**src/rtl/sim_mem_pkg.sv**
```systemverilog
// ----------------------------------------------------------------------------
// Package: sim_mem_pkg
// Purpose: Shared types and constants for the sim memory request adapter.
//          CNT_W sets the width of the optional statistics counters, and
//          sim_mem_stats_t groups those counters into one register.
// ----------------------------------------------------------------------------
package sim_mem_pkg;

   localparam int CNT_W = 32;

   typedef struct packed {
      logic [CNT_W-1:0] rd;
      logic [CNT_W-1:0] wr;
      logic [CNT_W-1:0] stall;
   } sim_mem_stats_t;

endpackage

```
**src/rtl/sim_rsp_fifo.sv**
```systemverilog
// ----------------------------------------------------------------------------
// Module: sim_rsp_fifo
// Purpose: First-word-fall-through FIFO for read responses. The head entry is
//          always visible on data_o while empty_o is low. Push and pop may
//          happen in the same cycle even when the FIFO is full, because the
//          pop frees the slot that the push fills. Pointers wrap with explicit
//          compares, so depths that are not a power of 2 also work.
// Ports:
//   clk_i    in   clock
//   rst_ni   in   asynchronous active-low reset
//   push_i   in   write data_i into the tail
//   data_i   in   push data
//   pop_i    in   drop the head entry (ignored when empty)
//   full_o   out  all DEPTH entries occupied
//   empty_o  out  no entries occupied
//   data_o   out  head entry
// ----------------------------------------------------------------------------
module sim_rsp_fifo #(
   parameter int WIDTH = 16,
   parameter int DEPTH = 2
) (
   input  logic             clk_i,
   input  logic             rst_ni,
   input  logic             push_i,
   input  logic [WIDTH-1:0] data_i,
   input  logic             pop_i,
   output logic             full_o,
   output logic             empty_o,
   output logic [WIDTH-1:0] data_o
);

   localparam int PTR_W  = (DEPTH > 1) ? $clog2(DEPTH) : 1;
   localparam int FILL_W = $clog2(DEPTH + 1);
   localparam logic [PTR_W-1:0]  LAST_PTR = PTR_W'(DEPTH - 1);
   localparam logic [FILL_W-1:0] FULL_CNT = FILL_W'(DEPTH);

   logic [WIDTH-1:0]  mem_q [DEPTH];
   logic [PTR_W-1:0]  wrPtr_q;
   logic [PTR_W-1:0]  rdPtr_q;
   logic [FILL_W-1:0] fill_q;
   logic              popEn;
   logic              pushEn;

   assign full_o  = (fill_q == FULL_CNT);
   assign empty_o = (fill_q == '0);
   assign data_o  = mem_q[rdPtr_q];

   // A push into a full FIFO is only legal when the head leaves in the same cycle.
   assign popEn  = pop_i & ~empty_o;
   assign pushEn = push_i & (~full_o | popEn);

   // Storage is cleared on reset so the head output reads zero until the first push.
   always_ff @(posedge clk_i or negedge rst_ni) begin
      if (!rst_ni) begin
         for (int i = 0; i < DEPTH; i++) begin
            mem_q[i] <= '0;
         end
         wrPtr_q <= '0;
         rdPtr_q <= '0;
         fill_q  <= '0;
      end else begin
         if (pushEn) begin
            mem_q[wrPtr_q] <= data_i;
            wrPtr_q        <= (wrPtr_q == LAST_PTR) ? '0 : wrPtr_q + PTR_W'(1);
         end
         if (popEn) begin
            rdPtr_q <= (rdPtr_q == LAST_PTR) ? '0 : rdPtr_q + PTR_W'(1);
         end
         case ({pushEn, popEn})
            2'b10:   fill_q <= fill_q + FILL_W'(1);
            2'b01:   fill_q <= fill_q - FILL_W'(1);
            default: fill_q <= fill_q;
         endcase
      end
   end

   // Upstream credits make an unpaired push into a full FIFO impossible; flag it if it ever happens.
   always @(posedge clk_i) begin
      if (rst_ni) begin
         assert (!(push_i && full_o && !popEn))
            else $error("sim_rsp_fifo: push to full FIFO without pop, response lost");
      end
   end

endmodule

```
**src/rtl/sim_mem_req_adapter.sv**
```systemverilog
// ----------------------------------------------------------------------------
// Module: sim_mem_req_adapter
// Purpose: Request stage for one port of the byte-masked sim memory. Turns a
//          valid/ready request stream (read or strobed write) into the memory
//          En/Wr/Addr/DataIn controls, follows each read through the fixed
//          DELAY read latency and returns the data on a valid/ready response
//          stream. A credit counter bounds outstanding reads (in flight plus
//          buffered) to RSP_DEPTH so read data is never dropped.
// Configuration:
//   SIM_MEM_ADAPTER_STATS_EN  when defined, adds rdCnt_o / wrCnt_o / stallCnt_o
//                             (read fires, write fires, stalled request cycles).
// Ports:
//   clk_i         in   clock (memory port shares it)
//   rst_ni        in   asynchronous active-low reset
//   reqValid_i    in   request valid
//   reqReady_o    out  request ready (credit available; registered state only)
//   reqWrite_i    in   1 = write, 0 = read
//   reqAddr_i     in   word address
//   reqData_i     in   write data
//   reqStrb_i     in   byte write strobes (ignored for reads)
//   rspValid_o    out  read response valid
//   rspReady_i    in   read response ready
//   rspData_o     out  read data
//   memEn_o       out  memory port enable
//   memWr_o       out  memory port byte write mask
//   memAddr_o     out  memory port address
//   memDataIn_o   out  memory port write data
//   memDataOut_i  in   memory port read data
//   rdCnt_o, wrCnt_o, stallCnt_o  out  statistics (only with the macro)
// ----------------------------------------------------------------------------
module sim_mem_req_adapter
   import sim_mem_pkg::*;
#(
   parameter int WIDTH     = 16,
   parameter int LENGTH    = 32,
   parameter int DELAY     = 1,
   parameter int RSP_DEPTH = 2,
   localparam int STRB_W   = (WIDTH + 7) / 8,
   localparam int ADDR_W   = $clog2(LENGTH)
) (
   input  logic              clk_i,
   input  logic              rst_ni,
   input  logic              reqValid_i,
   output logic              reqReady_o,
   input  logic              reqWrite_i,
   input  logic [ADDR_W-1:0] reqAddr_i,
   input  logic [WIDTH-1:0]  reqData_i,
   input  logic [STRB_W-1:0] reqStrb_i,
   output logic              rspValid_o,
   input  logic              rspReady_i,
   output logic [WIDTH-1:0]  rspData_o,
   output logic              memEn_o,
   output logic [STRB_W-1:0] memWr_o,
   output logic [ADDR_W-1:0] memAddr_o,
   output logic [WIDTH-1:0]  memDataIn_o,
   input  logic [WIDTH-1:0]  memDataOut_i
`ifdef SIM_MEM_ADAPTER_STATS_EN
   ,
   output logic [CNT_W-1:0]  rdCnt_o,
   output logic [CNT_W-1:0]  wrCnt_o,
   output logic [CNT_W-1:0]  stallCnt_o
`endif
);

   localparam int CRED_W = $clog2(RSP_DEPTH + 1);
   localparam logic [CRED_W-1:0] CRED_MAX = CRED_W'(RSP_DEPTH);

   if (DELAY < 1) begin : gDelayCheck
      $error("sim_mem_req_adapter: DELAY must be at least 1");
   end
   if (RSP_DEPTH < 1) begin : gDepthCheck
      $error("sim_mem_req_adapter: RSP_DEPTH must be at least 1");
   end

   logic              fire;
   logic              readFire;
   logic              writeFire;
   logic              rspPop;
   logic              rspEmpty;
   logic              rspFull;
   logic [CRED_W-1:0] credit_q;
   logic [CRED_W-1:0] credit_d;
   logic [DELAY-1:0]  vldPipe_q;
   logic [DELAY-1:0]  vldPipe_d;

   assign reqReady_o = (credit_q != '0);
   assign fire       = reqValid_i & reqReady_o;
   assign readFire   = fire & ~reqWrite_i;
   assign writeFire  = fire & reqWrite_i;
   assign rspPop     = rspValid_o & rspReady_i;

   assign memEn_o     = fire;
   assign memWr_o     = writeFire ? reqStrb_i : '0;
   assign memAddr_o   = reqAddr_i;
   assign memDataIn_o = reqData_i;

   // One credit per outstanding read; a read fire and a pop in the same cycle cancel out.
   always_comb begin
      credit_d = credit_q;
      if (readFire && !rspPop) begin
         credit_d = credit_q - CRED_W'(1);
      end else if (!readFire && rspPop) begin
         credit_d = credit_q + CRED_W'(1);
      end
   end

   // Bit k set means a read fired k+1 edges ago; the top bit marks the edge where memory data is valid.
   assign vldPipe_d = (vldPipe_q << 1) | DELAY'(readFire);

   always_ff @(posedge clk_i or negedge rst_ni) begin
      if (!rst_ni) begin
         credit_q  <= CRED_MAX;
         vldPipe_q <= '0;
      end else begin
         credit_q  <= credit_d;
         vldPipe_q <= vldPipe_d;
      end
   end

   sim_rsp_fifo #(
      .WIDTH (WIDTH),
      .DEPTH (RSP_DEPTH)
   ) uRspFifo (
      .clk_i   (clk_i),
      .rst_ni  (rst_ni),
      .push_i  (vldPipe_q[DELAY-1]),
      .data_i  (memDataOut_i),
      .pop_i   (rspPop),
      .full_o  (rspFull),
      .empty_o (rspEmpty),
      .data_o  (rspData_o)
   );

   assign rspValid_o = ~rspEmpty;

   // A full response buffer means every credit is held by a buffered word.
   always @(posedge clk_i) begin
      if (rst_ni) begin
         assert (!(rspFull && credit_q != '0))
            else $error("sim_mem_req_adapter: response FIFO full while credits remain");
      end
   end

`ifdef SIM_MEM_ADAPTER_STATS_EN
   sim_mem_stats_t stats_q;
   sim_mem_stats_t stats_d;

   always_comb begin
      stats_d = stats_q;
      if (readFire) begin
         stats_d.rd = stats_q.rd + CNT_W'(1);
      end
      if (writeFire) begin
         stats_d.wr = stats_q.wr + CNT_W'(1);
      end
      if (reqValid_i && !reqReady_o) begin
         stats_d.stall = stats_q.stall + CNT_W'(1);
      end
   end

   always_ff @(posedge clk_i or negedge rst_ni) begin
      if (!rst_ni) begin
         stats_q <= '0;
      end else begin
         stats_q <= stats_d;
      end
   end

   assign rdCnt_o    = stats_q.rd;
   assign wrCnt_o    = stats_q.wr;
   assign stallCnt_o = stats_q.stall;
`endif

endmodule

```
**config.mk**
```make
export PLATFORM = asap7
export DESIGN_NAME = sim_mem_req_adapter
export DESIGN_NICKNAME = d
export VERILOG_FILES = /design/src/rtl/sim_mem_pkg.sv /design/src/rtl/sim_rsp_fifo.sv /design/src/rtl/sim_mem_req_adapter.sv
export SDC_FILE = /design/constraint.sdc
export NUM_CORES = 1
export LEC_CHECK = 0
export BUFFER_PORTS_ARGS = -buffer_cell BUFx4_ASAP7_75t_R
export CAP_MARGIN = 15
export CORE_MARGIN = 0.75
export CORE_UTILIZATION = 47
export CORNER = BC
export CTS_CLUSTER_DIAMETER = 5
export DETAILED_ROUTE_END_ITERATION = 6
export PLACE_DENSITY = 0.79
export SKIP_CTS_REPAIR_TIMING = 1
export SLEW_MARGIN = 20
export SYNTH_ARGS = -nofsm -noshare
export SYNTH_HDL_FRONTEND = slang
export SYNTH_HIERARCHICAL = 1
export SYNTH_MINIMUM_KEEP_SIZE = 0
export SYNTH_SLANG_ARGS = --single-unit
```
**constraint.sdc**
```tcl
# times in ps, capacitances in fF
create_clock -name clk_i -period 220 [get_ports clk_i]
set_input_delay 44 -clock clk_i [delete_from_list [all_inputs] [get_ports clk_i]]
set_output_delay 44 -clock clk_i [all_outputs]
set_load 0.5 [all_outputs]
```
==> reports/results.tsv, run 1 <==
stage	metric	value	unit
cells_and_area	fin_cells	349	
grt	grtUsageTotal	7.370	%
timing	fin_skew	3.595	ps
status	status	finished clean	
floorplanning	ios	86	
timing	fmax	4670	MHz
grt	globalRouteOverflowTotal	0	
critical_path	crit_type	register to primary output	
detailed_routing	wire_per_inst	1.550	um
synthesis	syn-mean-instance-area	0.1447	sq um
cts	clock_path_buffers	2	
timing	worstMarginPinSlew	87.89	ps
cts	cts-root-buf	BUFx2	
timing	finalSetupViolCount	0	
synthesis	synth_area	31.99	sq um
timing	period_share	97.33	%
pwr	powerDensity	39020	nW/um^2
floorplanning	core_region_area	66.48	sq um
cells_and_area	layout.nets	332	
pwr	p_leak	18.64	nW
critical_path	worst-endpoint-required	176	ps
timing	rsz0062_at_grt	no	
cells_and_area	multi_input_area	13.22	sq um
placement	dp.cells	338	
cells_and_area	drive_above_1_share	37.02	%
grt	grt_max_degree	40	
synthesis	synthCells	221	
cells_and_area	fillers	371	
floorplanning	rows	30	
cts	insertion_delay	39	ps
timing	slew_viol_final	0	
cts	h-tree-depth	2	
cells_and_area	area_growth	20.87	%
critical_path	cp_slowest_cell	DFFASRHQNx1	
floorplanning	dieArea	95.04	sq um
cells_and_area	diodes	0	
detailed_routing	detailroute.via_count	2147	
timing	min_period	214.1	ps
timing	hold_viol	0	
detailed_routing	drt_wl_total	541	um
grt	grt_pass1_wl	917	um
critical_path	cp.arrival	170	ps
cts	cts_made_buffers	5	
cells_and_area	seq_area	14.78	sq um
detailed_routing	drtIter0Drc	48	
critical_path	critPathTopFamily	flip-flops	
placement	place_ws	4.743	ps
critical_path	end_kind	primary output	
critical_path	cp_max_fo	5	
cts	cts_tree	built	
detailed_routing	viasPerCell	6.152	
cts	cts_sinks	39	
pwr	vdd_drop_max	6.381	mV
min_path	hold_class	input pin to async pin	
detailed_routing	first_pass_iters	3	
grt	grt_pass1_vias	2067	
synthesis	yosys_warnings	33	
placement	gp_congestion	0.5397	
detailed_routing	drc	0	
placement	dp_hpwl	400.4	um
critical_path	crit_chain	NAND2x2 -> AND2x4 -> AND3x1 -> BUFx4	
critical_path	start_kind	register	
job	drv_cap	0	
timing	max_slew_margin	72.53	%
critical_path	critPathMaxStageDelay	61	ps
floorplanning	dieHeight	9.749	um
cts	clk_pin_slew	27	ps
placement	port-buffer-count	43	
floorplanning	fp.dieW	9.749	um
timing	holdWs	9.738	ps
critical_path	path_buf_inv	1	
detailed_routing	drtAntennaViolNets	0	
timing	worst_slack	5.885	ps
floorplanning	initial_core_util	48.11	%
sequential cells by signal, summed over array words and instances, names as in the netlist:
name / cells
uRspFifo/mem_q: 32
credit_q: 2
uRspFifo/fill_q: 2
uRspFifo/rdPtr_q: 1
uRspFifo/wrPtr_q: 1
vldPipe_q: 1
path summary, 6_finish.rpt:
| path | start | to | slack, ps | depth (start not counted) |
|---|---|---|---|---|
| max | credit_q[1] | memWr_o[1] | 6 | 4 |
| min | rst_ni | uRspFifo/mem_q[9] | 10 | 1 |
| max reg2reg | uRspFifo/fill_q[1] | uRspFifo/mem_q[20] | 17 | 8 |
| min reg2reg | uRspFifo/mem_q[11] | uRspFifo/mem_q[11] | 38 | 1 |
| max in group asynchronous | rst_ni | credit_q[1] | 163 | 1 |
| min in group clk_i | reqValid_i | vldPipe_q | 20 | 2 |
routing by layer:
metal	vias up	GRT usage (%)	wire, um
M1	795	-	-
M2	1170	15.12	197
M3	113	14.60	261
M4	63	2.406	44
M5	6	3.883	37
M6	0	0.2069	0
M7	-	0	0
power by group:
part	total [mW]	leakage, nW	switching [mW]	internal (mW)
logic	0.800	13.7	0.318	0.482
clock network	0.133	0.359	0.0917	0.0417
registers	0.575	4.55	0.118	0.457
total	1.51	18.6	0.528	0.981
placed cells by master, fill, tap and decap left out:
cell         count
BUFx4           43
DFFASRHQNx1     39
TIEHIx1         39
NAND2x1         33
OA21x2          26
INVx1           25
OAI22x1         16
AOI21x1         10
BUFx3           10
AO21x1          10
BUFx2            6
AND3x1           4
NAND2x2          3
AND2x4           3
INVx2            2
OR4x1            2
OA211x2          2
INVx3            2
AND2x2           2
OAI21x1          1
OR4x2            1
XNOR2x1          1
AO31x2           1
XNOR2x2          1
OA22x2           1
OR3x1            1
AND3x2           1
OR2x2            1
XOR2x2           1
NOR2x1           1
BUFx6f           1
layout make-up:
class                   count  share of cell area [%]
flip-flops and latches     39                   38.24
inverters                  27                   3.130
tie cells                  39                   4.412
clock buffers               6                   1.131
well taps                  60                   4.525
multi-input cells         122                   34.20
repair buffers             54                   13.99
clock inverters             2                  0.3771
per-stage QoR:
step / power [mW] / utilization (%) / area [sq um] / setup TNS (ps)
3_5_place_dp: 1.373 / 56.78 / 37.75 / 0
2_1_floorplan: 1.138 / - / 33.61 / 0
4_1_cts: 1.501 / 57.65 / 38.33 / -4.715
6_report: 1.509 / 58.16 / 38.67 / 0
5_1_grt: 1.570 / 58.16 / 38.67 / 0
3_3_place_gp: 1.362 / 56.78 / 37.75 / 0
Power figures use the tool's default switching activity.
==> run 2: changes to the inputs <==
==> constraint.sdc (replaced) <==
# times in ps, capacitances in fF
create_clock -name clk_i -period 220 [get_ports clk_i]
set_input_delay 22 -clock clk_i [delete_from_list [all_inputs] [get_ports clk_i]]
set_output_delay 22 -clock clk_i [all_outputs]
set_load 0.5 [all_outputs]
==> run 2 against run 1 <==
  * Worst setup slack gained 5.8 ps
  * First-iteration DRC count fell by 31%
  * Cell count rose by 2.9%
  * Total power increased by 3.0%
  * Hold slack got worse by 7.7 ps
  * Wire length increased by 1.8%
  * Clock power rose by 32%
  * Clock-buffer cell count grew 1
==> reports/results.tsv, run 2 (same netlist as run 1, synthesis figures left out) <==
stage	metric	value	unit
job	drv_cap	0	
timing	holdWs	2.010	ps
cells_and_area	drive_above_1_share	38.80	%
grt	globalRouteOverflowTotal	0	
floorplanning	ios	86	
cells_and_area	largest_reg_flops	32	
pwr	p_leak	19.23	nW
detailed_routing	dr_wl_m4	46	um
pwr	powerDensity	39220	nW/um^2
timing	fin_skew	3.604	ps
cts	cts_tree	built	
timing	period_share	94.67	%
placement	port-buffer-count	43	
timing	worst_slack	11.72	ps
timing	slew_viol_final	0	
cts	cts_made_buffers	5	
cts	clk_pin_slew	27	ps
floorplanning	core_region_area	66.48	sq um
grt	grt_max_degree	40	
grt	grt_pass1_wl	894	um
detailed_routing	dr_wl_m3	268	um
floorplanning	initial_core_util	48.11	%
critical_path	start_kind	register	
cts	cts_sinks	39	
cells_and_area	diodes	0	
detailed_routing	wl_m2	199	um
detailed_routing	drtIter0Drc	33	
cells_and_area	area_growth	23.88	%
cells_and_area	final_cell_mix	BUFx4 (43), DFFASRHQNx1 (39), TIEHIx1 (39)	
placement	dp_hpwl	400.6	um
critical_path	critPathMaxStageDelay	46	ps
floorplanning	fp.dieW	9.749	um
detailed_routing	first_pass_iters	3	
cells_and_area	layout_commonest_cell	BUFx4	
timing	worstMarginPinSlew	77.76	ps
timing	tns	0	ps
critical_path	cp_max_fo	8	
timing	hold_viol	0	
timing	min_period	208.3	ps
cells_and_area	reg_top3	uRspFifo/mem_q (32), credit_q (2), uRspFifo/fill_q (2)	
status	status	finished clean	
cts	insertion_delay	40	ps
critical_path	worst-endpoint-required	245	ps
detailed_routing	viasPerCell	6.109	
pwr	vdd_drop_max	7.930	mV
cells_and_area	layout.nets	342	
detailed_routing	detailroute.via_count	2193	
timing	max_slew_margin	75.70	%
grt	grt_pass1_vias	2031	
critical_path	end_kind	register	
floorplanning	dieHeight	9.749	um
timing	fmax	4801	MHz
floorplanning	rows	30	
critical_path	ff2ff_setup_slack	12	ps
critical_path	crit_chain	AND2x2 -> INVx2 -> NAND2x2 -> INVx1 -> OR3x1 -> AND3x1 -> OAI22x1	
critical_path	crit_type	register to register	
critical_path	cp_slowest_cell	DFFASRHQNx1	
detailed_routing	drt_wl_total	551	um
timing	rsz0062_at_grt	no	
cts	clock_path_buffers	2	
cts	h-tree-depth	2	
placement	place_ws	15.77	ps
cells_and_area	top_register	uRspFifo/mem_q	
cts	cts-root-buf	BUFx2	
critical_path	cp.arrival	234	ps
floorplanning	dieArea	95.04	sq um
placement	gp_congestion	0.5389	
timing	finalSetupViolCount	0	
min_path	hold_class	input pin to async pin	
detailed_routing	wire_per_inst	1.535	um
detailed_routing	drtAntennaViolNets	0	
grt	grtUsageTotal	7.264	%
detailed_routing	drc	0	
==> run 2: changes by cell type in the layout (fill, tap and decap cells not counted) <==
cell    previous run  this run
AND3x1             4         5
BUFx3             10         9
AND3x2             1         0
BUFx8              0         1
BUFx12             0         1
BUFx2              6        16
INVx3              2         1
==> run 2: final cells by class <==
| type | count | area (sq um) |
|---|---|---|
| multi-input combinational | 122 | 13.21 |
| clock buffer | 7 | 0.7727 |
| clock inverter | 1 | 0.07290 |
| inverter | 27 | 1.210 |
| tap | 60 | 1.750 |
| sequential | 39 | 14.78 |
| tie | 39 | 1.706 |
| fill | 362 | 26.86 |
| timing repair buffer | 64 | 6.124 |
==> run 2: power breakdown <==
part / total, mW / internal (mW) / switching [mW]
clock network: 0.175 / 0.0844 / 0.0908
logic: 0.800 / 0.484 / 0.316
registers: 0.579 / 0.457 / 0.121
total: 1.55 / 1.03 / 0.529
==> run 2: through the flow <==
stage               util, %  cells  instance area, sq um  power (mW)
CTS                   58.14    346                 38.65       1.546
finish                59.61    359                 39.63       1.554
global placement      56.86    338                 37.81       1.365
global route          59.61    359                 39.63       1.613
floorplan                 -    258                 33.61       1.138
detailed placement    56.86    338                 37.81       1.377
==> run 2: per-layer routing <==
layer | up-vias | share of wire [%] | track usage (%)
M1 | 814 | - | -
M2 | 1186 | 36 | 14.95
M3 | 121 | 49 | 14.15
M4 | 66 | 8.3 | 2.322
M5 | 6 | 6.5 | 4.148
M6 | 0 | 0 | 0.2069
M7 | - | 0 | 0
==> run 2: critical path, delay by kind of cell, from the launching register on <==
family	cells	cell delay (ps)
AND/OR/NAND/NOR	4	105
flip-flops	1	46
buffers and inverters	2	24
AO/OA/AOI/OAI	1	17
==> run 2: worst paths after layout <==
path                                      end  cells past startpoint          startpoint
min in group clk_i         uRspFifo/mem_q[14]                      3    memDataOut_i[14]
max in group asynchronous         credit_q[1]                      2              rst_ni
min                         uRspFifo/mem_q[9]                      2              rst_ni
max reg2reg                uRspFifo/mem_q[28]                      7  uRspFifo/fill_q[0]
min reg2reg                uRspFifo/mem_q[12]                      1  uRspFifo/mem_q[12]
max                        uRspFifo/mem_q[28]                      7  uRspFifo/fill_q[0]
==> run 3: changes to the inputs <==
Settings changed: REMOVE_ABC_BUFFERS set to 1.
==> run 3 against run 2 <==
  * Maximum frequency is 2.4% lower
  * Flip-flop and latch count unchanged
  * Combinational power decreased by 2%
  * Global-route usage rose by 0.39 points
  * Worst setup slack worse by 5.2 ps
  * Core utilization down 0.35 points
  * Total power is 1.2% lower
  * Wire length increased by 3.4%
  * Die area unchanged
  * Sequential share of layout area increased by 0.22 points
  * Register-to-register slack worse by 5 ps
  * Critical endpoint is now uRspFifo/mem_q[25]
==> reports/results.tsv, run 3 (same netlist as run 1, synthesis figures left out) <==
stage	metric	value	unit
critical_path	rr_endpoint	uRspFifo/mem_q[25]	
critical_path	critPathMaxStageDelay	53	ps
critical_path	ff2ff_setup_slack	7	ps
placement	postPlaceCellArea	37.75	sq um
cts	insertion_delay	39	ps
cells_and_area	reg_top3	uRspFifo/mem_q (32), credit_q (2), uRspFifo/fill_q (2)	
detailed_routing	drtIter0Drc	24	
detailed_routing	drc	0	
detailed_routing	viasPerCell	5.964	
job	drv_cap	0	
critical_path	crit_start	uRspFifo/fill_q[1]	
pwr	powerDensity	38980	nW/um^2
critical_path	critical_path_depth	7	
cells_and_area	fillers	367	
cells_and_area	largest_reg_flops	32	
timing	max_slew_margin	75.25	%
critical_path	crit_chain	AND2x2 -> INVx2 -> NAND2x2 -> INVx1 -> OR3x1 -> AND3x1 -> OAI22x1	
critical_path	cp.arrival	239	ps
cts	cts_sinks	39	
cts	clk_pin_slew	27	ps
floorplanning	initial_core_util	48.11	%
pwr	vdd_drop_max	9.565	mV
pwr	total_power	1.535	mW
cells_and_area	layout.nets	340	
placement	place_ws	11.11	ps
pwr	pwr-share-seq	37.5	%
placement	port-buffer-count	43	
critical_path	worst-endpoint-required	245	ps
detailed_routing	detailroute.via_count	2129	
cells_and_area	final_area	39.40	sq um
placement	gp_congestion	0.5580	
critical_path	cp_max_fo	8	
min_path	hold_class	input pin to async pin	
detailed_routing	wire_per_inst	1.597	um
grt	grt_max_degree	40	
timing	period_share	97.04	%
floorplanning	ios	86	
cells_and_area	drive_above_1_share	38.38	%
critical_path	cp_slowest_cell	DFFASRHQNx1	
cells_and_area	layout_commonest_cell	BUFx4	
timing	finalSetupViolCount	0	
critical_path	path_buf_inv	2	
detailed_routing	first_pass_iters	4	
timing	min_period	213.5	ps
detailed_routing	drt_wl_total	570	um
timing	worst_slack	6.505	ps
critical_path	crit_type	register to register	
pwr	combPwrFrac	51.2	%
timing	rsz0062_at_grt	no	
timing	worstMarginPinSlew	79.21	ps
grt	grt_pass1_wl	918	um
critical_path	r2r-start	uRspFifo/fill_q[1]	
cells_and_area	top_register	uRspFifo/mem_q	
pwr	p_sw	0.5213	mW
pwr	clock_power_share	11.3	%
critical_path	critPathTopFamily	simple AND/OR/NAND/NOR gates	
grt	globalRouteOverflowTotal	0	
grt	grt_pass1_vias	1986	
pwr	p_leak	18.96	nW
cts	cts-root-buf	BUFx2	
timing	slew_viol_final	0	
pwr	p_sw_share	33.95	%
floorplanning	fp.dieW	9.749	um
timing	fin_skew	3.652	ps
cts	cts_made_buffers	5	
critical_path	start_kind	register	
cts	clock_path_buffers	2	
critical_path	end_kind	register	
floorplanning	core_region_area	66.48	sq um
floorplanning	rows	30	
cells_and_area	diodes	0	
timing	fmax	4684	MHz
timing	hold_viol	0	
cts	h-tree-depth	2	
pwr	internal-power	1.014	mW
cells_and_area	final_cell_mix	BUFx4 (43), DFFASRHQNx1 (39), TIEHIx1 (39)	
critical_path	setup.worst_path.end	uRspFifo/mem_q[25]	
cells_and_area	final_util	59.25	%
critical_path	reg2reg_depth	7	
floorplanning	dieHeight	9.749	um
floorplanning	dieArea	95.04	sq um
placement	dp_hpwl	427.4	um
status	status	finished clean	
detailed_routing	drtAntennaViolNets	0	
cells_and_area	area_growth	23.15	%
cts	cts_tree	built	
grt	grtUsageTotal	7.652	%
==> run 3: changes by cell type in the layout (fill, tap and decap cells not counted) <==
| cell | delta |
|---|---|
| BUFx3 | -1 |
| BUFx6f | -1 |
==> run 3: how the worst min path moves through the flow <==
stage	cells after the start	endpoint	startpoint
6_report	2	uRspFifo/mem_q[9]	rst_ni
5_1_grt	2	uRspFifo/mem_q[9]	rst_ni
4_1_cts	1	uRspFifo/mem_q[11]	rst_ni
3_5_place_dp	1	uRspFifo/mem_q[11]	rst_ni
3_3_place_gp	1	uRspFifo/mem_q[11]	rst_ni
2_1_floorplan	0	credit_q[1]	rst_ni
==> run 3: power groups by stage <==
stage	sequential, mW	clock, mW	combinational (mW)
finish	0.576	0.174	0.786
global route	0.586	0.184	0.826
CTS	0.578	0.176	0.787
detailed placement	0.587	0	0.785
global placement	0.585	0	0.776
floorplan	0.614	0	0.492
==> run 3: worst register-to-register path, stage delays in order, from the launching register on <==
cell         delay, ps
DFFASRHQNx1         53
AND2x2              20
INVx2                8
NAND2x2             13
INVx1               14
OR3x1               30
AND3x1              41
OAI22x1             22
==> run 3: area by class of cell <==
cell class | instances | area, sq um | share of cell area [%]
flip-flops and latches | 39 | 14.78 | 37.53
multi-input cells | 122 | 13.21 | 33.53
clock buffers | 7 | 0.7727 | 1.962
repair buffers | 62 | 5.890 | 14.95
inverters | 27 | 1.210 | 3.072
well taps | 60 | 1.750 | 4.441
clock inverters | 1 | 0.07290 | 0.1850
tie cells | 39 | 1.706 | 4.330
==> run 3: layer usage <==
layer	wire [um]	share of wire [%]	track usage, %	up-vias
M7	0	0	0	-
M4	68	12	3.926	53
M3	263	46	14.41	135
M2	192	34	15.53	1112
M5	32	5.6	2.692	18
M1	-	-	-	811
M6	14	2.5	1.862	0
==> run 3: metrics by stage <==
stage,hold WS [ps],instances,TNS (ps)
2_1_floorplan,-3.792,227,-920.0
3_3_place_gp,36.81,338,0
3_5_place_dp,36.37,338,0
4_1_cts,-8.194,346,0
5_1_grt,-1.134,357,0
6_report,0.9790,357,0
